$ cat src/rtl/analog_ctrl_pkg.sv
// Shared types and helpers for the analog sequencing controller.
package analog_ctrl_pkg;

  typedef enum logic [2:0] {
    ST_IDLE      = 3'd0,
    ST_CONFIG    = 3'd1,
    ST_START     = 3'd2,
    ST_WAIT_CMPT = 3'd3,
    ST_WAIT_SPIN = 3'd4,
    ST_DONE      = 3'd5,
    ST_ERROR     = 3'd6
  } seq_state_e;

  // States in which a run is in flight.
  function automatic logic is_busy(input seq_state_e s);
    return (s == ST_CONFIG) || (s == ST_START) ||
           (s == ST_WAIT_CMPT) || (s == ST_WAIT_SPIN);
  endfunction

  // States guarded by the watchdog.
  function automatic logic is_wait(input seq_state_e s);
    return (s == ST_WAIT_CMPT) || (s == ST_WAIT_SPIN);
  endfunction

  // States in which start_i launches a new run.
  function automatic logic accepts_start(input seq_state_e s);
    return (s == ST_IDLE) || (s == ST_DONE) || (s == ST_ERROR);
  endfunction

endpackage

$ cat src/rtl/analog_seq_watchdog.sv
// Per-wait watchdog: saturating cycle counter compared against a limit.
// expired_o flags the cycle in which the count (including the current
// cycle) reaches the limit; a zero limit disables it.
module analog_seq_watchdog #(
  parameter int unsigned cnt_width = 16
) (
  input  logic                 clk_i,
  input  logic                 rst_ni,
  input  logic                 clear_i,
  input  logic                 count_en_i,
  input  logic [cnt_width-1:0] limit_i,
  output logic                 expired_o
);

  logic [cnt_width-1:0] cnt_q, cnt_d;
  logic [cnt_width:0]   cnt_now;

  // Next count: clear wins, otherwise increment and hold at all-ones.
  always_comb begin
    // NOTE: default assignment first so every path drives cnt_d (no latch).
    cnt_d = cnt_q;
    if (clear_i) begin
      cnt_d = '0;
    end else if (count_en_i && (cnt_q != '1)) begin
      cnt_d = cnt_q + cnt_width'(1);
    end
  end

  // Counter register.
  always_ff @(posedge clk_i or negedge rst_ni) begin
    if (!rst_ni) begin
      cnt_q <= '0;
    end else begin
      // NOTE: non-blocking so every register samples pre-edge values.
      cnt_q <= cnt_d;
    end
  end

  // One extra bit keeps the +1 from wrapping when the counter is saturated.
  assign cnt_now   = {1'b0, cnt_q} + (cnt_width + 1)'(1);
  assign expired_o = count_en_i && (limit_i != '0) && (cnt_now >= {1'b0, limit_i});

endmodule

$ cat src/rtl/analog_seq_ctrl.sv
// Sequencer for the analog annealer: configures the TX synchronizer, then
// runs cfg_iter_num compute/spin-handshake iterations with a watchdog on
// each wait, reporting done/error and the completed iteration count.
module analog_seq_ctrl
  import analog_ctrl_pkg::*;
#(
  parameter int unsigned synchronizer_pipe_depth = 3,
  parameter int unsigned iter_bitwidth           = 16,
  parameter int unsigned timeout_bitwidth        = 16
) (
  input  logic                                       clk_i,
  input  logic                                       rst_ni,
  input  logic                                       en_i,
  input  logic                                       start_i,
  input  logic                                       abort_i,
  input  logic [iter_bitwidth-1:0]                   cfg_iter_num_i,
  input  logic [$clog2(synchronizer_pipe_depth)-1:0] cfg_pipe_num_i,
  input  logic                                       cfg_mode_i,
  input  logic [timeout_bitwidth-1:0]                cfg_timeout_i,
  output logic                                       tx_configure_enable_o,
  output logic [$clog2(synchronizer_pipe_depth)-1:0] synchronizer_pipe_num_o,
  output logic                                       synchronizer_mode_o,
  output logic                                       macro_start_o,
  input  logic                                       cmpt_finish_i,
  input  logic                                       spin_handshake_i,
  output logic                                       busy_o,
  output logic                                       done_o,
  output logic                                       error_o,
  output logic [iter_bitwidth-1:0]                   iter_cnt_o
);

  localparam int unsigned PipeW = $clog2(synchronizer_pipe_depth);

  seq_state_e                  state_q, state_d;
  logic [iter_bitwidth-1:0]    iter_cnt_q, iter_cnt_d, iter_cnt_inc;
  logic [iter_bitwidth-1:0]    cfg_iter_q;
  logic [PipeW-1:0]            cfg_pipe_q;
  logic                        cfg_mode_q;
  logic [timeout_bitwidth-1:0] cfg_timeout_q;
  logic                        error_q, error_d;
  logic                        cmpt_prev_q;
  logic                        cmpt_rise;
  logic                        load_cfg;
  logic                        wd_clear, wd_count, wd_expired;

  // Only a fresh low-to-high finish counts; a level left high does not.
  assign cmpt_rise    = cmpt_finish_i & ~cmpt_prev_q;
  assign iter_cnt_inc = iter_cnt_q + iter_bitwidth'(1);

  // Next state, iteration count, error flag and config-load decision.
  always_comb begin
    state_d    = state_q;
    iter_cnt_d = iter_cnt_q;
    error_d    = error_q;
    load_cfg   = 1'b0;
    if (abort_i || !en_i) begin
      state_d = ST_IDLE;
    end else begin
      case (state_q)
        ST_IDLE, ST_DONE, ST_ERROR: begin
          if (start_i) begin
            load_cfg   = 1'b1;
            iter_cnt_d = '0;
            error_d    = 1'b0;
            state_d    = ST_CONFIG;
          end else if (state_q == ST_DONE) begin
            state_d = ST_IDLE;
          end
        end
        ST_CONFIG:    state_d = (cfg_iter_q == '0) ? ST_DONE : ST_START;
        ST_START:     state_d = ST_WAIT_CMPT;
        ST_WAIT_CMPT: begin
          // Handshake is deliberately ignored here; it only counts in WAIT_SPIN.
          if (cmpt_rise) begin
            state_d = ST_WAIT_SPIN;
          end else if (wd_expired) begin
            state_d = ST_ERROR;
            error_d = 1'b1;
          end
        end
        ST_WAIT_SPIN: begin
          if (spin_handshake_i) begin
            iter_cnt_d = iter_cnt_inc;
            state_d    = (iter_cnt_inc == cfg_iter_q) ? ST_DONE : ST_START;
          end else if (wd_expired) begin
            state_d = ST_ERROR;
            error_d = 1'b1;
          end
        end
        default: state_d = ST_IDLE;
      endcase
    end
  end

  // Watchdog restarts on every entry into a wait state.
  assign wd_count = is_wait(state_q);
  assign wd_clear = is_wait(state_d) && (state_d != state_q);

  analog_seq_watchdog #(
    .cnt_width (timeout_bitwidth)
  ) u_watchdog (
    .clk_i      (clk_i),
    .rst_ni     (rst_ni),
    .clear_i    (wd_clear),
    .count_en_i (wd_count),
    .limit_i    (cfg_timeout_q),
    .expired_o  (wd_expired)
  );

  // FSM state register.
  always_ff @(posedge clk_i or negedge rst_ni) begin
    if (!rst_ni) state_q <= ST_IDLE;
    else         state_q <= state_d;
  end

  // Iteration counter, sticky error, finish history and latched configuration.
  always_ff @(posedge clk_i or negedge rst_ni) begin
    if (!rst_ni) begin
      iter_cnt_q    <= '0;
      error_q       <= 1'b0;
      cmpt_prev_q   <= 1'b0;
      cfg_iter_q    <= '0;
      cfg_pipe_q    <= '1;
      cfg_mode_q    <= 1'b0;
      cfg_timeout_q <= '0;
    end else begin
      iter_cnt_q  <= iter_cnt_d;
      error_q     <= error_d;
      cmpt_prev_q <= cmpt_finish_i;
      if (load_cfg) begin
        cfg_iter_q    <= cfg_iter_num_i;
        cfg_pipe_q    <= cfg_pipe_num_i;
        cfg_mode_q    <= cfg_mode_i;
        cfg_timeout_q <= cfg_timeout_i;
      end
    end
  end

  assign tx_configure_enable_o   = (state_q == ST_CONFIG);
  assign macro_start_o           = (state_q == ST_START);
  assign done_o                  = (state_q == ST_DONE);
  assign busy_o                  = is_busy(state_q);
  assign error_o                 = error_q;
  assign iter_cnt_o              = iter_cnt_q;
  assign synchronizer_pipe_num_o = cfg_pipe_q;
  assign synchronizer_mode_o     = cfg_mode_q;

endmodule
$ cat config.mk
export PLATFORM = asap7
export DESIGN_NAME = analog_seq_ctrl
export DESIGN_NICKNAME = d
export VERILOG_FILES = /design/src/rtl/analog_ctrl_pkg.sv /design/src/rtl/analog_seq_watchdog.sv /design/src/rtl/analog_seq_ctrl.sv
export SDC_FILE = /design/constraint.sdc
export NUM_CORES = 1
export LEC_CHECK = 0
export CAP_MARGIN = 20
export CORE_MARGIN = 1
export CORE_UTILIZATION = 50
export CORNER = BC
export CTS_CLUSTER_DIAMETER = 30
export DETAILED_ROUTE_END_ITERATION = 6
export DONT_BUFFER_PORTS = 1
export GPL_ROUTABILITY_DRIVEN = 0
export HOLD_SLACK_MARGIN = 6.0
export PLACE_DENSITY_LB_ADDON = 0.3
export REMOVE_ABC_BUFFERS = 1
export SKIP_CTS_REPAIR_TIMING = 1
export SLEW_MARGIN = 10
export SYNTH_ARGS = -nofsm -noshare
export SYNTH_HDL_FRONTEND = slang
export SYNTH_SLANG_ARGS = --single-unit
$ cat constraint.sdc
# times in ps, capacitances in fF
create_clock -name clk_i -period 670 [get_ports clk_i]
set_input_delay 33.5 -clock clk_i [delete_from_list [all_inputs] [get_ports clk_i]]
set_output_delay 33.5 -clock clk_i [all_outputs]
set_load 5 [all_outputs]
$ cat asap7_excerpts/config.mk
# Some lines of asap7/config.mk
# The design's config.mk overrides what is set with ?=.
export DONT_USE_CELLS          = *x1p*_ASAP7* *xp*_ASAP7*
export DONT_USE_CELLS          += SDF* ICG*
export IO_PLACER_H             ?= M4
export IO_PLACER_V             ?= M5
export MIN_ROUTING_LAYER       ?= M2
export MIN_CLK_ROUTING_LAYER   ?= M4
export MAX_ROUTING_LAYER       ?= M7
$ cat asap7_excerpts/tech.lef
# Some lines of asap7/lef/asap7_tech_1x_201209.lef
LAYER M2
  TYPE ROUTING ;
  DIRECTION HORIZONTAL ;
  WIDTH 0.018 ;
  PITCH 0.045 0.036 ;
END M2
LAYER M3
  TYPE ROUTING ;
  DIRECTION VERTICAL ;
  PITCH 0.036 ;
  WIDTH 0.018 ;
END M3
LAYER M4
  TYPE ROUTING ;
  DIRECTION HORIZONTAL ;
  PITCH 0.048 ;
  WIDTH 0.024 ;
END M4
LAYER M5
  TYPE ROUTING ;
  DIRECTION VERTICAL ;
  PITCH 0.048 ;
  WIDTH 0.024 ;
END M5
LAYER M6
  TYPE ROUTING ;
  DIRECTION HORIZONTAL ;
  PITCH 0.064 ;
  WIDTH 0.032 ;
END M6
LAYER M7
  TYPE ROUTING ;
  DIRECTION VERTICAL ;
  PITCH 0.064 ;
  WIDTH 0.032 ;
  TYPE ROUTING ;
  DIRECTION VERTICAL ;
END M7
# Some lines of asap7/lef/asap7sc7p5t_28_R_1x_220121a.lef
SITE asap7sc7p5t
  CLASS CORE ;
  SIZE 0.054 BY 0.270 ;
END asap7sc7p5t
$ cat asap7_excerpts/setRC.tcl
# Some lines of asap7/setRC.tcl
# kohm/um and fF/um, for estimates until the routed wires are extracted.
set_layer_rc -layer M2 -resistance 4.62311E-02 -capacitance 1.84542E-01
set_layer_rc -layer M3 -resistance 3.63251E-02 -capacitance 1.53955E-01
set_layer_rc -layer M4 -resistance 2.03083E-02 -capacitance 1.89434E-01
set_layer_rc -layer M5 -resistance 1.93005E-02 -capacitance 1.71593E-01
set_layer_rc -layer M6 -resistance 1.18619E-02 -capacitance 1.76146E-01
set_layer_rc -layer M7 -resistance 1.25311E-02 -capacitance 1.47030E-01
set_wire_rc -signal -resistance 3.23151E-02 -capacitance 1.73323E-01
set_wire_rc -clock -resistance 5.13971E-02 -capacitance 1.44549E-01
$ cat asap7_excerpts/cells.lib
/* Parts of the Liberty data used for synthesis and timing (excerpt, values as in the source).
   Cells: for some kinds of gate, the type with the most instances after synthesis of run 1. Some
   cells of the worst setup path after layout of run 1 are included. Some of that path's arcs have
   their delay table, with only the index points near the path's slews and loads. Of an arc's
   conditions, only those that set its delay on the path are kept. The other tables are samples, cut
   to their first index points. All files have the units and conditions of the first. Everything
   else is left out. */
/* asap7/lib/NLDM/asap7sc7p5t_AO_RVT_FF_nldm_211120.lib.gz */
library (asap7sc7p5t_AO_RVT_FF_nldm_211120) {
  delay_model : table_lookup;
  capacitive_load_unit (1,ff);
  leakage_power_unit : "1pW";
  time_unit : "1ps";
  voltage_unit : "1V";
  input_threshold_pct_fall : 50;
  input_threshold_pct_rise : 50;
  nom_temperature : 0;
  nom_voltage : 0.77;
  output_threshold_pct_fall : 50;
  output_threshold_pct_rise : 50;
  slew_lower_threshold_pct_fall : 10;
  slew_lower_threshold_pct_rise : 10;
  slew_upper_threshold_pct_fall : 90;
  slew_upper_threshold_pct_rise : 90;
  operating_conditions (PVT_0P77V_0C) {
    process : 1;
    temperature : 0;
    voltage : 0.77;
  }
  cell (AO21x1_ASAP7_75t_R) {
    area : 0.08748;
    leakage_power () {
      value : 82.0151;
    }
    pin (Y) {
      direction : output;
      function : "(A1 * A2) + (B)";
    }
    pin (A1) {
      direction : input;
      capacitance : 0.620008;
    }
    pin (A2) {
      direction : input;
      capacitance : 0.634173;
    }
    pin (B) {
      direction : input;
      capacitance : 0.634463;
    }
  }
}
/* asap7/lib/NLDM/asap7sc7p5t_INVBUF_RVT_FF_nldm_220122.lib.gz */
library (asap7sc7p5t_INVBUF_RVT_FF_nldm_211120) {
  cell (INVx1_ASAP7_75t_R) {
    area : 0.04374;
    leakage_power () {
      value : 32.6162;
    }
    pin (Y) {
      direction : output;
      function : "!A";
    }
    pin (A) {
      direction : input;
      capacitance : 0.683716;
    }
  }
}
/* asap7/lib/NLDM/asap7sc7p5t_OA_RVT_FF_nldm_211120.lib.gz */
library (asap7sc7p5t_OA_RVT_FF_nldm_211120) {
  lu_table_template (delay_template_7x7_x1) {
    variable_1 : input_net_transition;
    variable_2 : total_output_net_capacitance;
  }
  cell (OA211x2_ASAP7_75t_R) {
    area : 0.11664;
    pin (Y) {
      direction : output;
      function : "(A1 * B * C) + (A2 * B * C)";
      timing () {
        related_pin : "A2";
        timing_sense : positive_unate;
        timing_type : combinational;
        cell_fall (delay_template_7x7_x1) {
          index_1 ("20, 40, 80");
          index_2 ("1.44, 2.88, 5.76");
          values ( \
            "26.6167, 29.4031, 33.9049", \
            "32.2548, 35.0184, 39.5436", \
            "40.6716, 43.6046, 48.3554" \
          );
        }
      }
    }
    pin (A1) {
      direction : input;
      capacitance : 0.541166;
    }
    pin (A2) {
      direction : input;
      capacitance : 0.570419;
    }
    pin (B) {
      direction : input;
      capacitance : 0.437017;
    }
    pin (C) {
      direction : input;
      capacitance : 0.447261;
    }
  }
  cell (OA21x2_ASAP7_75t_R) {
    area : 0.10206;
    leakage_power () {
      value : 118.393;
    }
    pin (Y) {
      direction : output;
      function : "(A1 * B) + (A2 * B)";
    }
    pin (A1) {
      direction : input;
      capacitance : 0.618357;
    }
    pin (A2) {
      direction : input;
      capacitance : 0.64849;
    }
    pin (B) {
      direction : input;
      capacitance : 0.636321;
    }
  }
}
/* asap7/lib/NLDM/asap7sc7p5t_SIMPLE_RVT_FF_nldm_211120.lib.gz */
library (asap7sc7p5t_SIMPLE_RVT_FF_nldm_250407) {
  lu_table_template (delay_template_7x7) {
    variable_1 : input_net_transition;
    variable_2 : total_output_net_capacitance;
  }
  cell (AND2x4_ASAP7_75t_R) {
    area : 0.1458;
    pin (Y) {
      direction : output;
      function : "(A * B)";
      timing () {
        related_pin : "A";
        timing_sense : positive_unate;
        timing_type : combinational;
        cell_fall (delay_template_7x7) {
          index_1 ("40, 80, 160");
          index_2 ("2.88, 5.76");
          values ( \
            "24.3851, 26.717", \
            "31.6507, 34.1595", \
            "42.1479, 44.9063" \
          );
        }
      }
    }
    pin (A) {
      direction : input;
      capacitance : 1.12829;
    }
    pin (B) {
      direction : input;
      capacitance : 1.0873;
    }
  }
  cell (NOR2x1_ASAP7_75t_R) {
    area : 0.08748;
    cell_leakage_power : 45.8729;
    leakage_power () {
      value : 45.8729;
    }
    pin (Y) {
      direction : output;
      function : "(!A * !B)";
    }
    pin (A) {
      direction : input;
      capacitance : 1.08944;
    }
    pin (B) {
      direction : input;
      capacitance : 1.10419;
    }
  }
  cell (OR3x2_ASAP7_75t_R) {
    area : 0.10206;
    pin (Y) {
      direction : output;
      function : "(A) + (B) + (C)";
      timing () {
        related_pin : "A";
        timing_sense : positive_unate;
        timing_type : combinational;
        cell_fall (delay_template_7x7) {
          index_1 ("40, 80, 160");
          index_2 ("2.88, 5.76, 11.52, 23.04");
          values ( \
            "35.246, 39.9826, 47.9098, 62.1098", \
            "43.2826, 48.1743, 56.2906, 70.7073", \
            "55.3652, 60.4281, 68.5809, 82.9737" \
          );
        }
      }
    }
    pin (A) {
      direction : input;
      capacitance : 0.654571;
    }
    pin (B) {
      direction : input;
      capacitance : 0.613134;
    }
    pin (C) {
      direction : input;
      capacitance : 0.643408;
    }
  }
  cell (XNOR2x1_ASAP7_75t_R) {
    area : 0.17496;
    pin (Y) {
      direction : output;
      function : "(A * B) + (!A * !B)";
      timing () {
        related_pin : "B";
        timing_sense : positive_unate;
        timing_type : combinational;
        when : "A";
        cell_fall (delay_template_7x7) {
          index_1 ("5, 10");
          index_2 ("0.72, 1.44, 2.88");
          values ( \
            "12.7984, 14.541, 17.7088", \
            "14.4769, 16.2106, 19.374" \
          );
        }
      }
    }
    pin (A) {
      direction : input;
      capacitance : 1.68122;
    }
    pin (B) {
      direction : input;
      capacitance : 1.69924;
    }
  }
}
/* asap7/lib/NLDM/asap7sc7p5t_SEQ_RVT_FF_nldm_220123.lib */
library (asap7sc7p5t_SEQ_RVT_FF_nldm_220123) {
  lu_table_template (delay_template_7x7) {
    variable_1 : input_net_transition;
    variable_2 : total_output_net_capacitance;
  }
  power_lut_template (passive_power_template_7x1) {
    variable_1 : input_transition_time;
  }
  cell (DFFASRHQNx1_ASAP7_75t_R) {
    area : 0.37908;
    leakage_power () {
      value : 190.671;
    }
    pin (QN) {
      direction : output;
      function : "IQN";
      timing () {
        related_pin : "CLK";
        timing_sense : non_unate;
        timing_type : rising_edge;
        cell_fall (delay_template_7x7) {
          index_1 ("5, 10, 20");
          index_2 ("5.76, 11.52");
          values ( \
            "56.3899, 71.9257", \
            "57.9249, 73.4601", \
            "60.73, 76.2625" \
          );
        }
      }
    }
    pin (CLK) {
      direction : input;
      capacitance : 0.503152;
      internal_power () {
        when : "(!D * !RESETN * !SETN * !QN)";
        rise_power (passive_power_template_7x1) {
          index_1 ("5, 10");
          values ( \
            "0.3345, 0.32966" \
          );
        }
      }
    }
    pin (D) {
      direction : input;
      capacitance : 0.623429;
    }
    pin (RESETN) {
      direction : input;
      capacitance : 0.802909;
    }
    pin (SETN) {
      direction : input;
      capacitance : 1.16446;
    }
    ff (IQN,IQNN) {
      clear : "!SETN";
      clocked_on : "CLK";
      next_state : "!D";
      preset : "!RESETN";
    }
  }
}
==> Use of the excerpt's cells after synthesis of run 1 <==
{ "synth_cells_by_type": {"columns": ["lib_cell", "n", "total_area_um2"], "rows": [
  ["DFFASRHQNx1", 72, 27.294],
  ["AO21x1", 62, 5.424],
  ["NOR2x1", 46, 4.024],
  ["INVx1", 43, 1.881],
  ["OA21x2", 26, 2.654],
  ["OA211x2", 8, 0.933],
  ["XNOR2x1", 1, 0.175],
  ["AND2x4", 1, 0.146],
  ["OR3x2", 1, 0.102],
  ["other types (33)", 255, 29.029],
  ["total", 515, 71.661]
]} }

==> Slew, load and delay along the final worst setup path of run 1 <==
Extracted parasitics: loads include the wires, and delays are computed at the effective capacitance, not at the whole load.
{ "layout_launch": {"path_type": "register to register", "launch_clock_arrival_ps": 47.4} }
{ "layout_arcs": {"columns": ["lib_cell", "pins", "edge_in_out", "input_wire_delay_ps", "input_slew_ps", "fanout", "load_cap_fF", "arc_delay_ps"], "rows": [
  ["DFFASRHQNx1", "CLK -> QN", "rise -> fall", 0.0, 18.4, 10, 8.52, 67.3],
  ["OR5x2", "B -> Y", "fall -> fall", 0.8, 56.3, 15, 14.61, 67.3],
  ["OR3x2", "A -> Y", "fall -> fall", 2.1, 51.1, 7, 6.09, 42.4],
  ["OR3x1", "B -> Y", "fall -> fall", 0.6, 23.3, 8, 8.75, 44.0],
  ["AND2x4", "A -> Y", "fall -> fall", 0.9, 49.9, 1, 1.78, 25.2],
  ["XNOR2x1", "B -> Y", "fall -> fall", 0.1, 7.2, 1, 0.75, 13.6],
  ["OR4x1", "D -> Y", "fall -> fall", 0.1, 12.5, 4, 3.05, 34.4],
  ["OA211x2", "A2 -> Y", "fall -> fall", 0.6, 22.5, 1, 1.39, 27.2],
  ["OA31x2", "A3 -> Y", "fall -> fall", 0.2, 11.0, 2, 1.83, 18.7],
  ["OR5x1", "D -> Y", "fall -> fall", 0.2, 11.0, 16, 12.16, 63.6],
  ["AND4x2", "B -> Y", "fall -> fall", 2.1, 71.7, 1, 0.77, 25.5]
]} }
{ "layout_path_end": {"t_arrival_ps": 484.3, "required_time_ps": 713.8, "setup_slack_ps": 229.5} }

==> results of run 1 <==
## sequential cells by signal, summed over array words and instances (netlist names)
register and cells:
cfg_iter_q 16, cfg_timeout_q 16, cmpt_prev_q 1, error_o 1
iter_cnt_o 16, state_q 3, synchronizer_mode_o 1, synchronizer_pipe_num_o 2
u_watchdog.cnt_q 16
## synth_stat cells (2+ instances only)
cell type / count / share of area [%]
NOR3x1: 3 / 0.67
AND2x2: 6 / 0.73
INVx1: 43 / 2.6
OA21x2: 26 / 3.7
OAI22x1: 2 / 0.41
NOR2x1: 46 / 5.6
AND4x1: 11 / 1.6
BUFx2: 23 / 2.3
AND3x1: 5 / 0.61
OA33x2: 2 / 0.41
AO22x1: 3 / 0.55
AND4x2: 4 / 0.65
XNOR2x2: 25 / 5.6
AND3x2: 6 / 0.85
NAND3x1: 2 / 0.45
OA211x2: 8 / 1.3
OR5x1: 3 / 0.49
OR5x2: 2 / 0.37
AND5x1: 6 / 0.98
AOI21x1: 4 / 0.65
OA31x2: 5 / 1.5
AOI211x1: 2 / 0.49
BUFx3: 5 / 0.61
BUFx6f: 4 / 0.81
OAI21x1: 25 / 4.1
AO32x1: 4 / 0.65
OR4x1: 13 / 1.9
NAND2x1: 26 / 3.2
AO21x1: 62 / 7.6
DFFASRHQNx1: 72 / 38
OR2x2: 17 / 2.1
OR3x1: 23 / 2.8
XOR2x2: 16 / 3.6
AO221x1: 3 / 0.61
## worst reg2reg max path, delay by kind of cell, from the launching register on
family / cells / stage delay, ps
compound gates: 2 / 47
xor+xnor: 1 / 14
simple gates: 7 / 309
flops: 1 / 67
## stage by stage
stage,hold WS [ps],util (%),area (um^2)
2_1_floorplan,7.708,-,71.95
3_3_place_gp,20.60,52.63,74.62
4_1_cts,-34.36,53.97,76.52
5_1_grt,5.048,58.82,83.40
6_report,7.523,58.82,83.40
3_5_place_dp,20.83,52.63,74.62
## power by group
group	internal [uW]	switching (uW)
combinational	106	77.7
sequential	155	41.8
clock	63.3	60.2
total	324	180
## kinds of logic (layout without fill, tap and decap cells)
kind of cell | count (synthesis) | count (layout) | synth area share (%)
xor+xnor | 42 | 42 | 9.420
flops | 72 | 72 | 38.09
buf+inv | 76 | 153 | 6.551
simple gates | 175 | 175 | 23.23
other cells | 1 | 72 | 0.06104
fa+ha+maj | 1 | 1 | 0.1831
compound gates | 148 | 148 | 22.46
## per-layer routing
| layer | global-route usage, % | part of all wire (%) |
|---|---|---|
| M4 | 3.166 | 9.2 |
| M3 | 16.62 | 51 |
| M5 | 3.391 | 3.2 |
| M2 | 18.09 | 36 |
| M6 | 0 | 0 |
| M7 | 0 | 0 |
## layout by cell type, fill, tap and decap left out, types with 5 or more instances in the layout
cell	count
OAI21x1	25
OR3x1	23
NAND2x1	26
OA31x2	5
DFFASRHQNx1	72
TIEHIx1	72
AND4x1	11
BUFx4	9
XNOR2x2	25
OR4x1	13
AND2x2	6
AND3x2	7
OR2x2	17
XOR2x2	16
BUFx2	93
OA21x2	26
INVx1	43
AND5x1	6
AO21x1	62
NOR2x1	46
OA211x2	8
## area by class of cell
cell class | instances | area [um^2] | share of cell area (%)
multi-input cells | 366 | 39.64 | 47.53
inverters | 43 | 1.881 | 2.255
tie cells | 72 | 3.149 | 3.776
clock buffers | 13 | 1.633 | 1.958
clock inverters | 3 | 0.2624 | 0.3147
flip-flops and latches | 72 | 27.29 | 32.73
repair buffers | 94 | 6.969 | 8.357
well taps | 88 | 2.566 | 3.077
## how the worst max path moves through the flow
stage	start	to
floorplan	u_watchdog.cnt_q[1]	u_watchdog.cnt_q[10]
global placement	u_watchdog.cnt_q[1]	u_watchdog.cnt_q[9]
detailed placement	u_watchdog.cnt_q[1]	u_watchdog.cnt_q[9]
CTS	u_watchdog.cnt_q[1]	u_watchdog.cnt_q[9]
global route	u_watchdog.cnt_q[1]	u_watchdog.cnt_q[9]
finish	u_watchdog.cnt_q[1]	u_watchdog.cnt_q[9]
==> impl_results.rst, run 1 <==
.. list-table::
   :header-rows: 1

   * - Metric
     - Value
   * - Status
     - complete, no violations
   * - Average footprint of a synthesized cell
     - 0.1391 um^2
   * - Number of synthesized register bits
     - 72
   * - Async S/R FF share, synth
     - 100.0%
   * - Final net count
     - 700
   * - Die X
     - 13.97 um
   * - M3 wire length
     - 699 um
   * - # rows
     - 44
   * - Tcrit/Tclk final
     - 65.75%
   * - First-pass GRT wire length
     - 2.122 mm
   * - Number of buffers created by CTS
     - 9
   * - Power Total
     - 503.5 uW
   * - Total number of yosys warnings
     - 1
   * - Via total after detailed routing
     - 5193
   * - Max stage delay cell, worst path
     - OR5x2
   * - Gate count of the mapped netlist
     - 515
   * - M4 WL post-DR
     - 125 um
   * - Power density cells
     - 6038 nW/um^2
   * - Number of detailed-route iterations in the first pass
     - 4
   * - Count of buffers inserted at the top-level ports
     - 0
   * - Placement-stage worst setup slack
     - 237.3 ps
   * - Final critical delay including setup and external delays
     - 440.5 ps
   * - Achievable Freq
     - 2270 MHz
   * - Buffer cell driving the clock tree root
     - BUFx4
   * - Number of distinct library cell variants in the gate-level netlist after synthesis
     - 42
   * - Highest fanout seen on the critical path
     - 16
   * - Total DRC errors in the routed layout
     - 0
   * - HPWL after DPL
     - 964.3 um
   * - Post-route setup TNS
     - 0 ps
   * - Final setup viols
     - 0
   * - Worst Path Class, Setup
     - flip-flop to flip-flop
   * - Cell leakage power
     - 0.04139 uW
   * - Detail-routed net length per standard cell
     - 1.819 um
   * - Worst path max stage delay
     - 67 ps
   * - Reg-to-reg setup timing slack
     - 229 ps
   * - Final Max Slew Viols
     - 0
   * - Initial core utilization
     - 50.55%
   * - Wire length reported by the detailed router
     - 1.366 mm
   * - Post-DR vias/cell
     - 6.915
   * - Clock Path Buffers
     - 2
   * - Required arrival time at the worst endpoint
     - 714 ps
   * - Total global-route track usage
     - 8.420%
   * - Antenna Nets Post-Route
     - 0
   * - Endpoint type of the worst setup path
     - flip-flop
   * - Initial drt markers
     - 172
   * - Number of max-cap violations
     - 0
   * - Worst slew margin relative to its limit
     - 51.59%
   * - TritonCTS clock tree
     - built
   * - Sequential-to-total area share from yosys stat
     - 38.09%
   * - Synthesis-to-finish area growth
     - 16.38%
   * - Total Die Area
     - 195.2 um^2
   * - Cells traversed along the worst timing path
     - OR5x2 > OR3x2 > OR3x1 > AND2x4 > XNOR2x1 > OR4x1 > OA211x2 > OA31x2 > OR5x1 > AND4x2
   * - Setup repair after global routing missed its margin
     - false
   * - Clock input transition at the sequential cells of the worst setup and hold paths
     - 18 ps
   * - Core region area
     - 141.8 um^2
   * - Dominant delay contributor by cell family on the critical path
     - simple AND/OR/NAND/NOR gates
   * - H-tree depth reported by CTS
     - 3
   * - Height of the die
     - 13.97 um
   * - R2R Path Start
     - u_watchdog.cnt_q[1]
   * - Global route overflow
     - 0
   * - Type of origin of the critical path
     - flip-flop
   * - Fraction of layout instances using a drive strength above 1
     - 34.99%
   * - Summed instance area of the synthesized netlist
     - 71.66 um^2
   * - Depth of the worst register-to-register path
     - 10
   * - Number of antenna diodes
     - 0
   * - Setup WS post-layout
     - 229.5 ps
   * - Tightest Pin Transition
     - 154.9 ps
   * - Data arrival time of the critical path
     - 484 ps
   * - Primary FF master, synth
     - DFFASRHQNx1
   * - Hold Path Class
     - input port to async pin
   * - Non-filler instance count after layout
     - 751
   * - Hold Violations, Final
     - 0
   * - Pin count of the biggest net entering global routing
     - 73
   * - Cell count after placement
     - 642
   * - M2 layer wirelength in the final routing
     - 497 um
   * - Via count of the first global-routing pass
     - 4531
   * - Clk_skew
     - 3.347 ps
   * - # clock sinks
     - 72
   * - VDD IR max
     - 1812 uV
   * - Buffers & Inverters on Critical Path
     - 0
   * - Logic depth of the worst path, buffers included
     - 10
   * - I/O pin cnt
     - 66
   * - Clock latency on the worst-skew pair
     - 47 ps
   * - Layout fillers
     - 744
   * - End of the worst register-to-register path
     - u_watchdog.cnt_q[9]
No activity file was read; power rests on OpenSTA's default activity.
==> run 2: changes to the inputs <==
Clock period 670 ps to 385 ps, I/O delays scaled along.
==> impl_results.rst, run 2 (synthesis results as in run 1) <==
.. list-table::
   :header-rows: 1

   * - Metric
     - Value
   * - Status
     - finished with violations (was complete, no violations)
   * - Violations in the final reports
     - negative hold slack
   * - Hold Path Class
     - input port to flip-flop (was input port to async pin)
   * - HPWL after DPL
     - 1.020 mm (was 964.3 um)
   * - # rows
     - 44 (unchanged)
   * - Placement-stage worst setup slack
     - 14.35 ps (was 237.3 ps)
   * - Antenna Nets Post-Route
     - 0 (unchanged)
   * - Setup WS post-layout
     - 10.85 ps (was 229.5 ps)
   * - Via total after detailed routing
     - 5581 (was 5193)
   * - Tightest Pin Transition
     - 104.4 ps (was 154.9 ps)
   * - Clk_skew
     - 3.076 ps (was 3.347 ps)
   * - Wire length reported by the detailed router
     - 1.495 mm (was 1.366 mm)
   * - Clock input transition at the sequential cells of the worst setup and hold paths
     - 20 ps (was 18 ps)
   * - Max stage delay cell, worst path
     - OR5x2 (unchanged)
   * - Fraction of layout instances using a drive strength above 1
     - 41.58% (was 34.99%)
   * - Number of detailed-route iterations in the first pass
     - 4 (unchanged)
   * - Buffer cell driving the clock tree root
     - BUFx4 (unchanged)
   * - Final core utilization
     - 62.82% (was 58.82%)
   * - Total Die Area
     - 195.2 um^2 (unchanged)
   * - Final critical delay including setup and external delays
     - 374.1 ps (was 440.5 ps)
   * - Required arrival time at the worst endpoint
     - 429 ps (was 714 ps)
   * - Total global-route track usage
     - 8.693% (was 8.420%)
   * - Achievable Freq
     - 2673 MHz (was 2270 MHz)
   * - Endpoint type of the worst setup path
     - flip-flop (unchanged)
   * - Layout fillers
     - 731 (was 744)
   * - Global route overflow
     - 0 (unchanged)
   * - Cells traversed along the worst timing path
     - OR5x2 > BUFx3 > NOR3x1 > AND5x1 > OA31x2 > NAND2x1 > OA211x2 > OA211x2 > OA211x2 > OR5x2 > AND3x2 (was OR5x2 > OR3x2 > OR3x1 > AND2x4 > XNOR2x1 > OR4x1 > OA211x2 > OA31x2 > OR5x1 > AND4x2)
   * - Via count of the first global-routing pass
     - 4613 (was 4531)
   * - First-pass GRT wire length
     - 2.180 mm (was 2.122 mm)
   * - Initial drt markers
     - 159 (was 172)
   * - Total DRC errors in the routed layout
     - 0 (unchanged)
   * - VDD IR max
     - 2750 uV (was 1812 uV)
   * - Commonest non-fill, non-tap cells in the layout
     - BUFx2 (136), DFFASRHQNx1 (72), TIEHIx1 (72), AO21x1 (62), NOR2x1 (46) (was BUFx2 (93), DFFASRHQNx1 (72), TIEHIx1 (72), AO21x1 (62), NOR2x1 (46))
   * - Power Total
     - 879.8 uW (was 503.5 uW)
   * - Worst slew margin relative to its limit
     - 67.37% (was 51.59%)
   * - I/O pin cnt
     - 66 (unchanged)
   * - Pin count of the biggest net entering global routing
     - 73 (unchanged)
   * - Number of antenna diodes
     - 0 (unchanged)
   * - Hold Slack
     - -5.341 ps (was 7.523 ps)
   * - Clock latency on the worst-skew pair
     - 48 ps (was 47 ps)
   * - Number of max-cap violations
     - 0 (unchanged)
   * - TritonCTS clock tree
     - built (unchanged)
   * - Cell repeated most along the worst path
     - OA211x2
   * - Data arrival time of the critical path
     - 418 ps (was 484 ps)
   * - Core region area
     - 141.8 um^2 (unchanged)
   * - H-tree depth reported by CTS
     - 3 (unchanged)
   * - Worst path max stage delay
     - 56 ps (was 67 ps)
   * - Setup repair after global routing missed its margin
     - false (unchanged)
   * - # clock sinks
     - 72 (unchanged)
   * - Storage element area
     - 27.29 um^2 (unchanged)
   * - Cell leakage power
     - 0.04715 uW (was 0.04139 uW)
   * - Number of buffers created by CTS
     - 9 (unchanged)
   * - Type of origin of the critical path
     - flip-flop (unchanged)
   * - Power density cells
     - 9878 nW/um^2 (was 6038 nW/um^2)
   * - M3 wire length
     - 779 um (was 699 um)
   * - Die X
     - 13.97 um (unchanged)
   * - Final Max Slew Viols
     - 0 (unchanged)
   * - M4 WL post-DR
     - 145 um (was 125 um)
   * - M2 layer wirelength in the final routing
     - 520 um (was 497 um)
   * - Height of the die
     - 13.97 um (unchanged)
   * - Clock Path Buffers
     - 2 (unchanged)
   * - Post-route setup TNS
     - 0 ps (unchanged)
   * - Final net count
     - 773 (was 700)
   * - Highest fanout seen on the critical path
     - 16 (unchanged)
   * - Worst Path Class, Setup
     - flip-flop to flip-flop (unchanged)
   * - Hold Violations, Final
     - 10 (was 0)
   * - Tcrit/Tclk final
     - 97.18% (was 65.75%)
   * - Multi-input gate area
     - 39.66 um^2 (was 39.64 um^2)
   * - Synthesis-to-finish area growth
     - 24.29% (was 16.38%)
   * - Post-DR vias/cell
     - 6.773 (was 6.915)
   * - Count of buffers inserted at the top-level ports
     - 0 (unchanged)
   * - Detail-routed net length per standard cell
     - 1.814 um (was 1.819 um)
   * - Initial core utilization
     - 50.55% (unchanged)
   * - Most frequent standard cell in the layout excluding fill and tap cells
     - BUFx2 (unchanged)
   * - Final setup viols
     - 0 (unchanged)
run 2: cell count changes in the layout (fill, tap and decap cells not counted), sizes merged:
cell  previous run  this run
BUF            107       177
INV             46        49
run 2: cell type report:
cell class | instances | share of cell area, %
Clock buffer | 10 | 1.293
Clock inverter | 6 | 0.5729
Inverter | 43 | 2.112
Multi-Input combinational cell | 366 | 44.52
Sequential cell | 72 | 30.64
Tap cell | 88 | 2.881
Tie cell | 72 | 3.536
Timing Repair Buffer | 167 | 14.44
run 2: layer usage:
layer | vias up | share of wire [%] | GRT usage (%)
M6 | 0 | 0 | 0
M1 | 2151 | - | -
M7 | - | 0 | 0
M4 | 51 | 9.7 | 2.962
M2 | 3073 | 35 | 18.43
M5 | 0 | 3.3 | 3.220
M3 | 306 | 52 | 17.78
run 2: worst paths after layout:
kind                                           from                         end  slack, ps  depth (start not counted)
worst max-delay path            u_watchdog.cnt_q[3]         u_watchdog.cnt_q[4]         11                         11
worst min-delay path               cfg_timeout_i[1]            cfg_timeout_q[1]         -5                          3
worst max register to register  u_watchdog.cnt_q[3]         u_watchdog.cnt_q[4]         11                         11
worst min register to register              error_o                     error_o         38                          1
max in group asynchronous                    rst_ni               iter_cnt_o[6]        326                          5
min in group asynchronous                    rst_ni  synchronizer_pipe_num_o[1]         15                          5
run 2: where the power goes:
part	total (uW)	leakage (uW)	switching (uW)	internal [uW]
clock network	194	0.00129	111	83.1
registers	330	0.00786	61.1	269
logic	355	0.0380	153	203
run 2: worst max-delay path, delay by kind of cell (launching register included):
| kind | cells | cell delay, ps |
|---|---|---|
| AOI/OAI and AO/OA | 4 | 107 |
| buffers and inverters | 1 | 26 |
| DFF | 1 | 45 |
| and+or+nand+nor | 6 | 186 |
run 2: per-stage QoR:
step                      instance area (um^2)  instances
after floorplan                          71.95        553
after global placement                   77.13        670
after detailed placement                 77.13        670
after CTS                                78.79        686
after global routing                     89.07        824
final                                    89.07        824
==> run 3: changes to the inputs <==
Settings changed: MAX_ROUTING_LAYER from default to M5.
==> impl_results.rst, run 3 (synthesis results as in run 1) <==
.. list-table::
   :header-rows: 1

   * - Metric
     - Value
   * - Final setup viols
     - 0 (unchanged)
   * - Endpoint type of the worst setup path
     - flip-flop (unchanged)
   * - Setup repair after global routing missed its margin
     - false (unchanged)
   * - Achievable Freq
     - 2683 MHz (was 2673 MHz)
   * - Finished layout cell area
     - 88.81 um^2 (was 89.07 um^2)
   * - Tcrit/Tclk final
     - 96.80% (was 97.18%)
   * - Commonest non-fill, non-tap cells in the layout
     - BUFx2 (137), DFFASRHQNx1 (72), TIEHIx1 (72), AO21x1 (62), NOR2x1 (46) (was BUFx2 (136), DFFASRHQNx1 (72), TIEHIx1 (72), AO21x1 (62), NOR2x1 (46))
   * - H-tree depth reported by CTS
     - 3 (unchanged)
   * - Antenna Nets Post-Route
     - 0 (unchanged)
   * - Storage element area
     - 27.29 um^2 (unchanged)
   * - Die X
     - 13.97 um (unchanged)
   * - Count of buffers inserted at the top-level ports
     - 0 (unchanged)
   * - Non-filler instance count after layout
     - 820 (was 824)
   * - Final critical delay including setup and external delays
     - 372.7 ps (was 374.1 ps)
   * - Pin count of the biggest net entering global routing
     - 73 (unchanged)
   * - Number of antenna diodes
     - 0 (unchanged)
   * - Number of buffers created by CTS
     - 9 (unchanged)
   * - Depth of the worst register-to-register path
     - 11 (unchanged)
   * - Type of origin of the critical path
     - flip-flop (unchanged)
   * - Hold Path Class
     - input port to flip-flop (unchanged)
   * - Total Die Area
     - 195.2 um^2 (unchanged)
   * - Synthesis-to-finish area growth
     - 23.93% (was 24.29%)
   * - Worst Path Class, Setup
     - flip-flop to flip-flop (unchanged)
   * - Clk_skew
     - 3.072 ps (was 3.076 ps)
   * - # clock sinks
     - 72 (unchanged)
   * - # rows
     - 44 (unchanged)
   * - Data arrival time of the critical path
     - 415 ps (was 418 ps)
   * - HPWL after DPL
     - 1.014 mm (was 1.020 mm)
   * - Tightest Pin Transition
     - 103.5 ps (was 104.4 ps)
   * - Height of the die
     - 13.97 um (unchanged)
   * - Total global-route track usage
     - 11.32% (was 8.693%)
   * - Area of placed instances
     - 77.13 um^2 (unchanged)
   * - Wire length reported by the detailed router
     - 1.490 mm (was 1.495 mm)
   * - Power density cells
     - 9900 nW/um^2 (was 9878 nW/um^2)
   * - Clock input transition at the sequential cells of the worst setup and hold paths
     - 17 ps (was 20 ps)
   * - Layout fillers
     - 715 (was 731)
   * - Status
     - finished with violations (unchanged)
   * - Initial core utilization
     - 50.55% (unchanged)
   * - Initial drt markers
     - 140 (was 159)
   * - Clock Path Buffers
     - 2 (unchanged)
   * - Number of detailed-route iterations in the first pass
     - 4 (unchanged)
   * - Fraction of layout instances using a drive strength above 1
     - 41.26% (was 41.58%)
   * - Clock latency on the worst-skew pair
     - 47 ps (was 48 ps)
   * - Required arrival time at the worst endpoint
     - 427 ps (was 429 ps)
   * - Multi-input gate area
     - 39.66 um^2 (unchanged)
   * - Most frequent standard cell in the layout excluding fill and tap cells
     - BUFx2 (unchanged)
   * - TritonCTS clock tree
     - built (unchanged)
   * - Post-route setup TNS
     - 0 ps (unchanged)
   * - VDD IR max
     - 2576 uV (was 2750 uV)
   * - Power Total
     - 879.2 uW (was 879.8 uW)
   * - Via total after detailed routing
     - 5559 (was 5581)
   * - Cell count after placement
     - 670 (unchanged)
   * - Min-Delay Path Depth
     - 3 (unchanged)
   * - First-pass GRT wire length
     - 2.193 mm (was 2.180 mm)
   * - I/O pin cnt
     - 66 (unchanged)
   * - Violations in the final reports
     - negative hold slack (unchanged)
   * - Via count of the first global-routing pass
     - 4639 (was 4613)
   * - Number of max-cap violations
     - 0 (unchanged)
   * - Hold Slack
     - -3.457 ps (was -5.341 ps)
   * - Global route overflow
     - 0 (unchanged)
   * - Hold Violations, Final
     - 2 (was 10)
   * - Detail-routed net length per standard cell
     - 1.817 um (was 1.814 um)
   * - Buffer cell driving the clock tree root
     - BUFx4 (unchanged)
   * - Worst slew margin relative to its limit
     - 67.64% (was 67.37%)
   * - Final Max Slew Viols
     - 0 (unchanged)
   * - Post-DR vias/cell
     - 6.779 (was 6.773)
   * - Cell leakage power
     - 0.04695 uW (was 0.04715 uW)
   * - Core region area
     - 141.8 um^2 (unchanged)
   * - Highest fanout seen on the critical path
     - 16 (unchanged)
   * - Total DRC errors in the routed layout
     - 0 (unchanged)
   * - Final net count
     - 772 (was 773)
==> run 3: per-stage QoR <==
stage / utilization (%) / worst slack (ps)
5_1_grt: 62.64 / 4.077
3_3_place_gp: 54.40 / 21.06
2_1_floorplan: - / -23.04
6_report: 62.64 / 12.31
3_5_place_dp: 54.40 / 13.71
4_1_cts: 55.51 / 10.48
==> run 3: power breakdown <==
group / internal (uW) / switching, uW
registers: 270 / 60.8
logic: 202 / 153
clock network: 99.7 / 93.6
==> run 3: cell type report <==
type | count | area share [%]
multi-input combinational | 366 | 44.66
sequential | 72 | 30.73
timing repair buffer | 166 | 14.28
tie | 72 | 3.546
tap | 88 | 2.890
inverter | 43 | 2.118
clock buffer | 13 | 1.773
==> run 3: layer usage <==
| layer | share of wire, % | vias up | track usage (%) | wire (um) |
|---|---|---|---|---|
| M4 | 8.4 | 58 | 2.390 | 125 |
| M1 | - | 2144 | - | - |
| M7 | 0 | - | - | 0 |
| M2 | 36 | 3076 | 19.41 | 535 |
| M6 | 0 | 0 | - | 0 |
| M3 | 52 | 281 | 17.36 | 771 |
| M5 | 3.8 | 0 | 3.348 | 57 |
==> run 3: final timing paths <==
check | slack (ps) | start | endpoint
max | 12 | u_watchdog.cnt_q[4] | u_watchdog.cnt_q[6]
min | -3 | cfg_timeout_i[12] | cfg_timeout_q[12]
max reg2reg | 12 | u_watchdog.cnt_q[4] | u_watchdog.cnt_q[6]
min reg2reg | 39 | error_o | error_o
max in group asynchronous | 306 | rst_ni | iter_cnt_o[9]
min in group asynchronous | 11 | rst_ni | u_watchdog.cnt_q[15]
==> run 3: critical path, stage by stage, from the launching register on <==
cell	delay, ps
DFFASRHQNx1	44
OR5x2	44
BUFx3	26
NOR3x1	24
AND5x1	34
OA31x2	26
NAND2x1	7
OA211x2	30
OA211x2	26
OA211x2	25
OR5x2	56
AND4x1	21
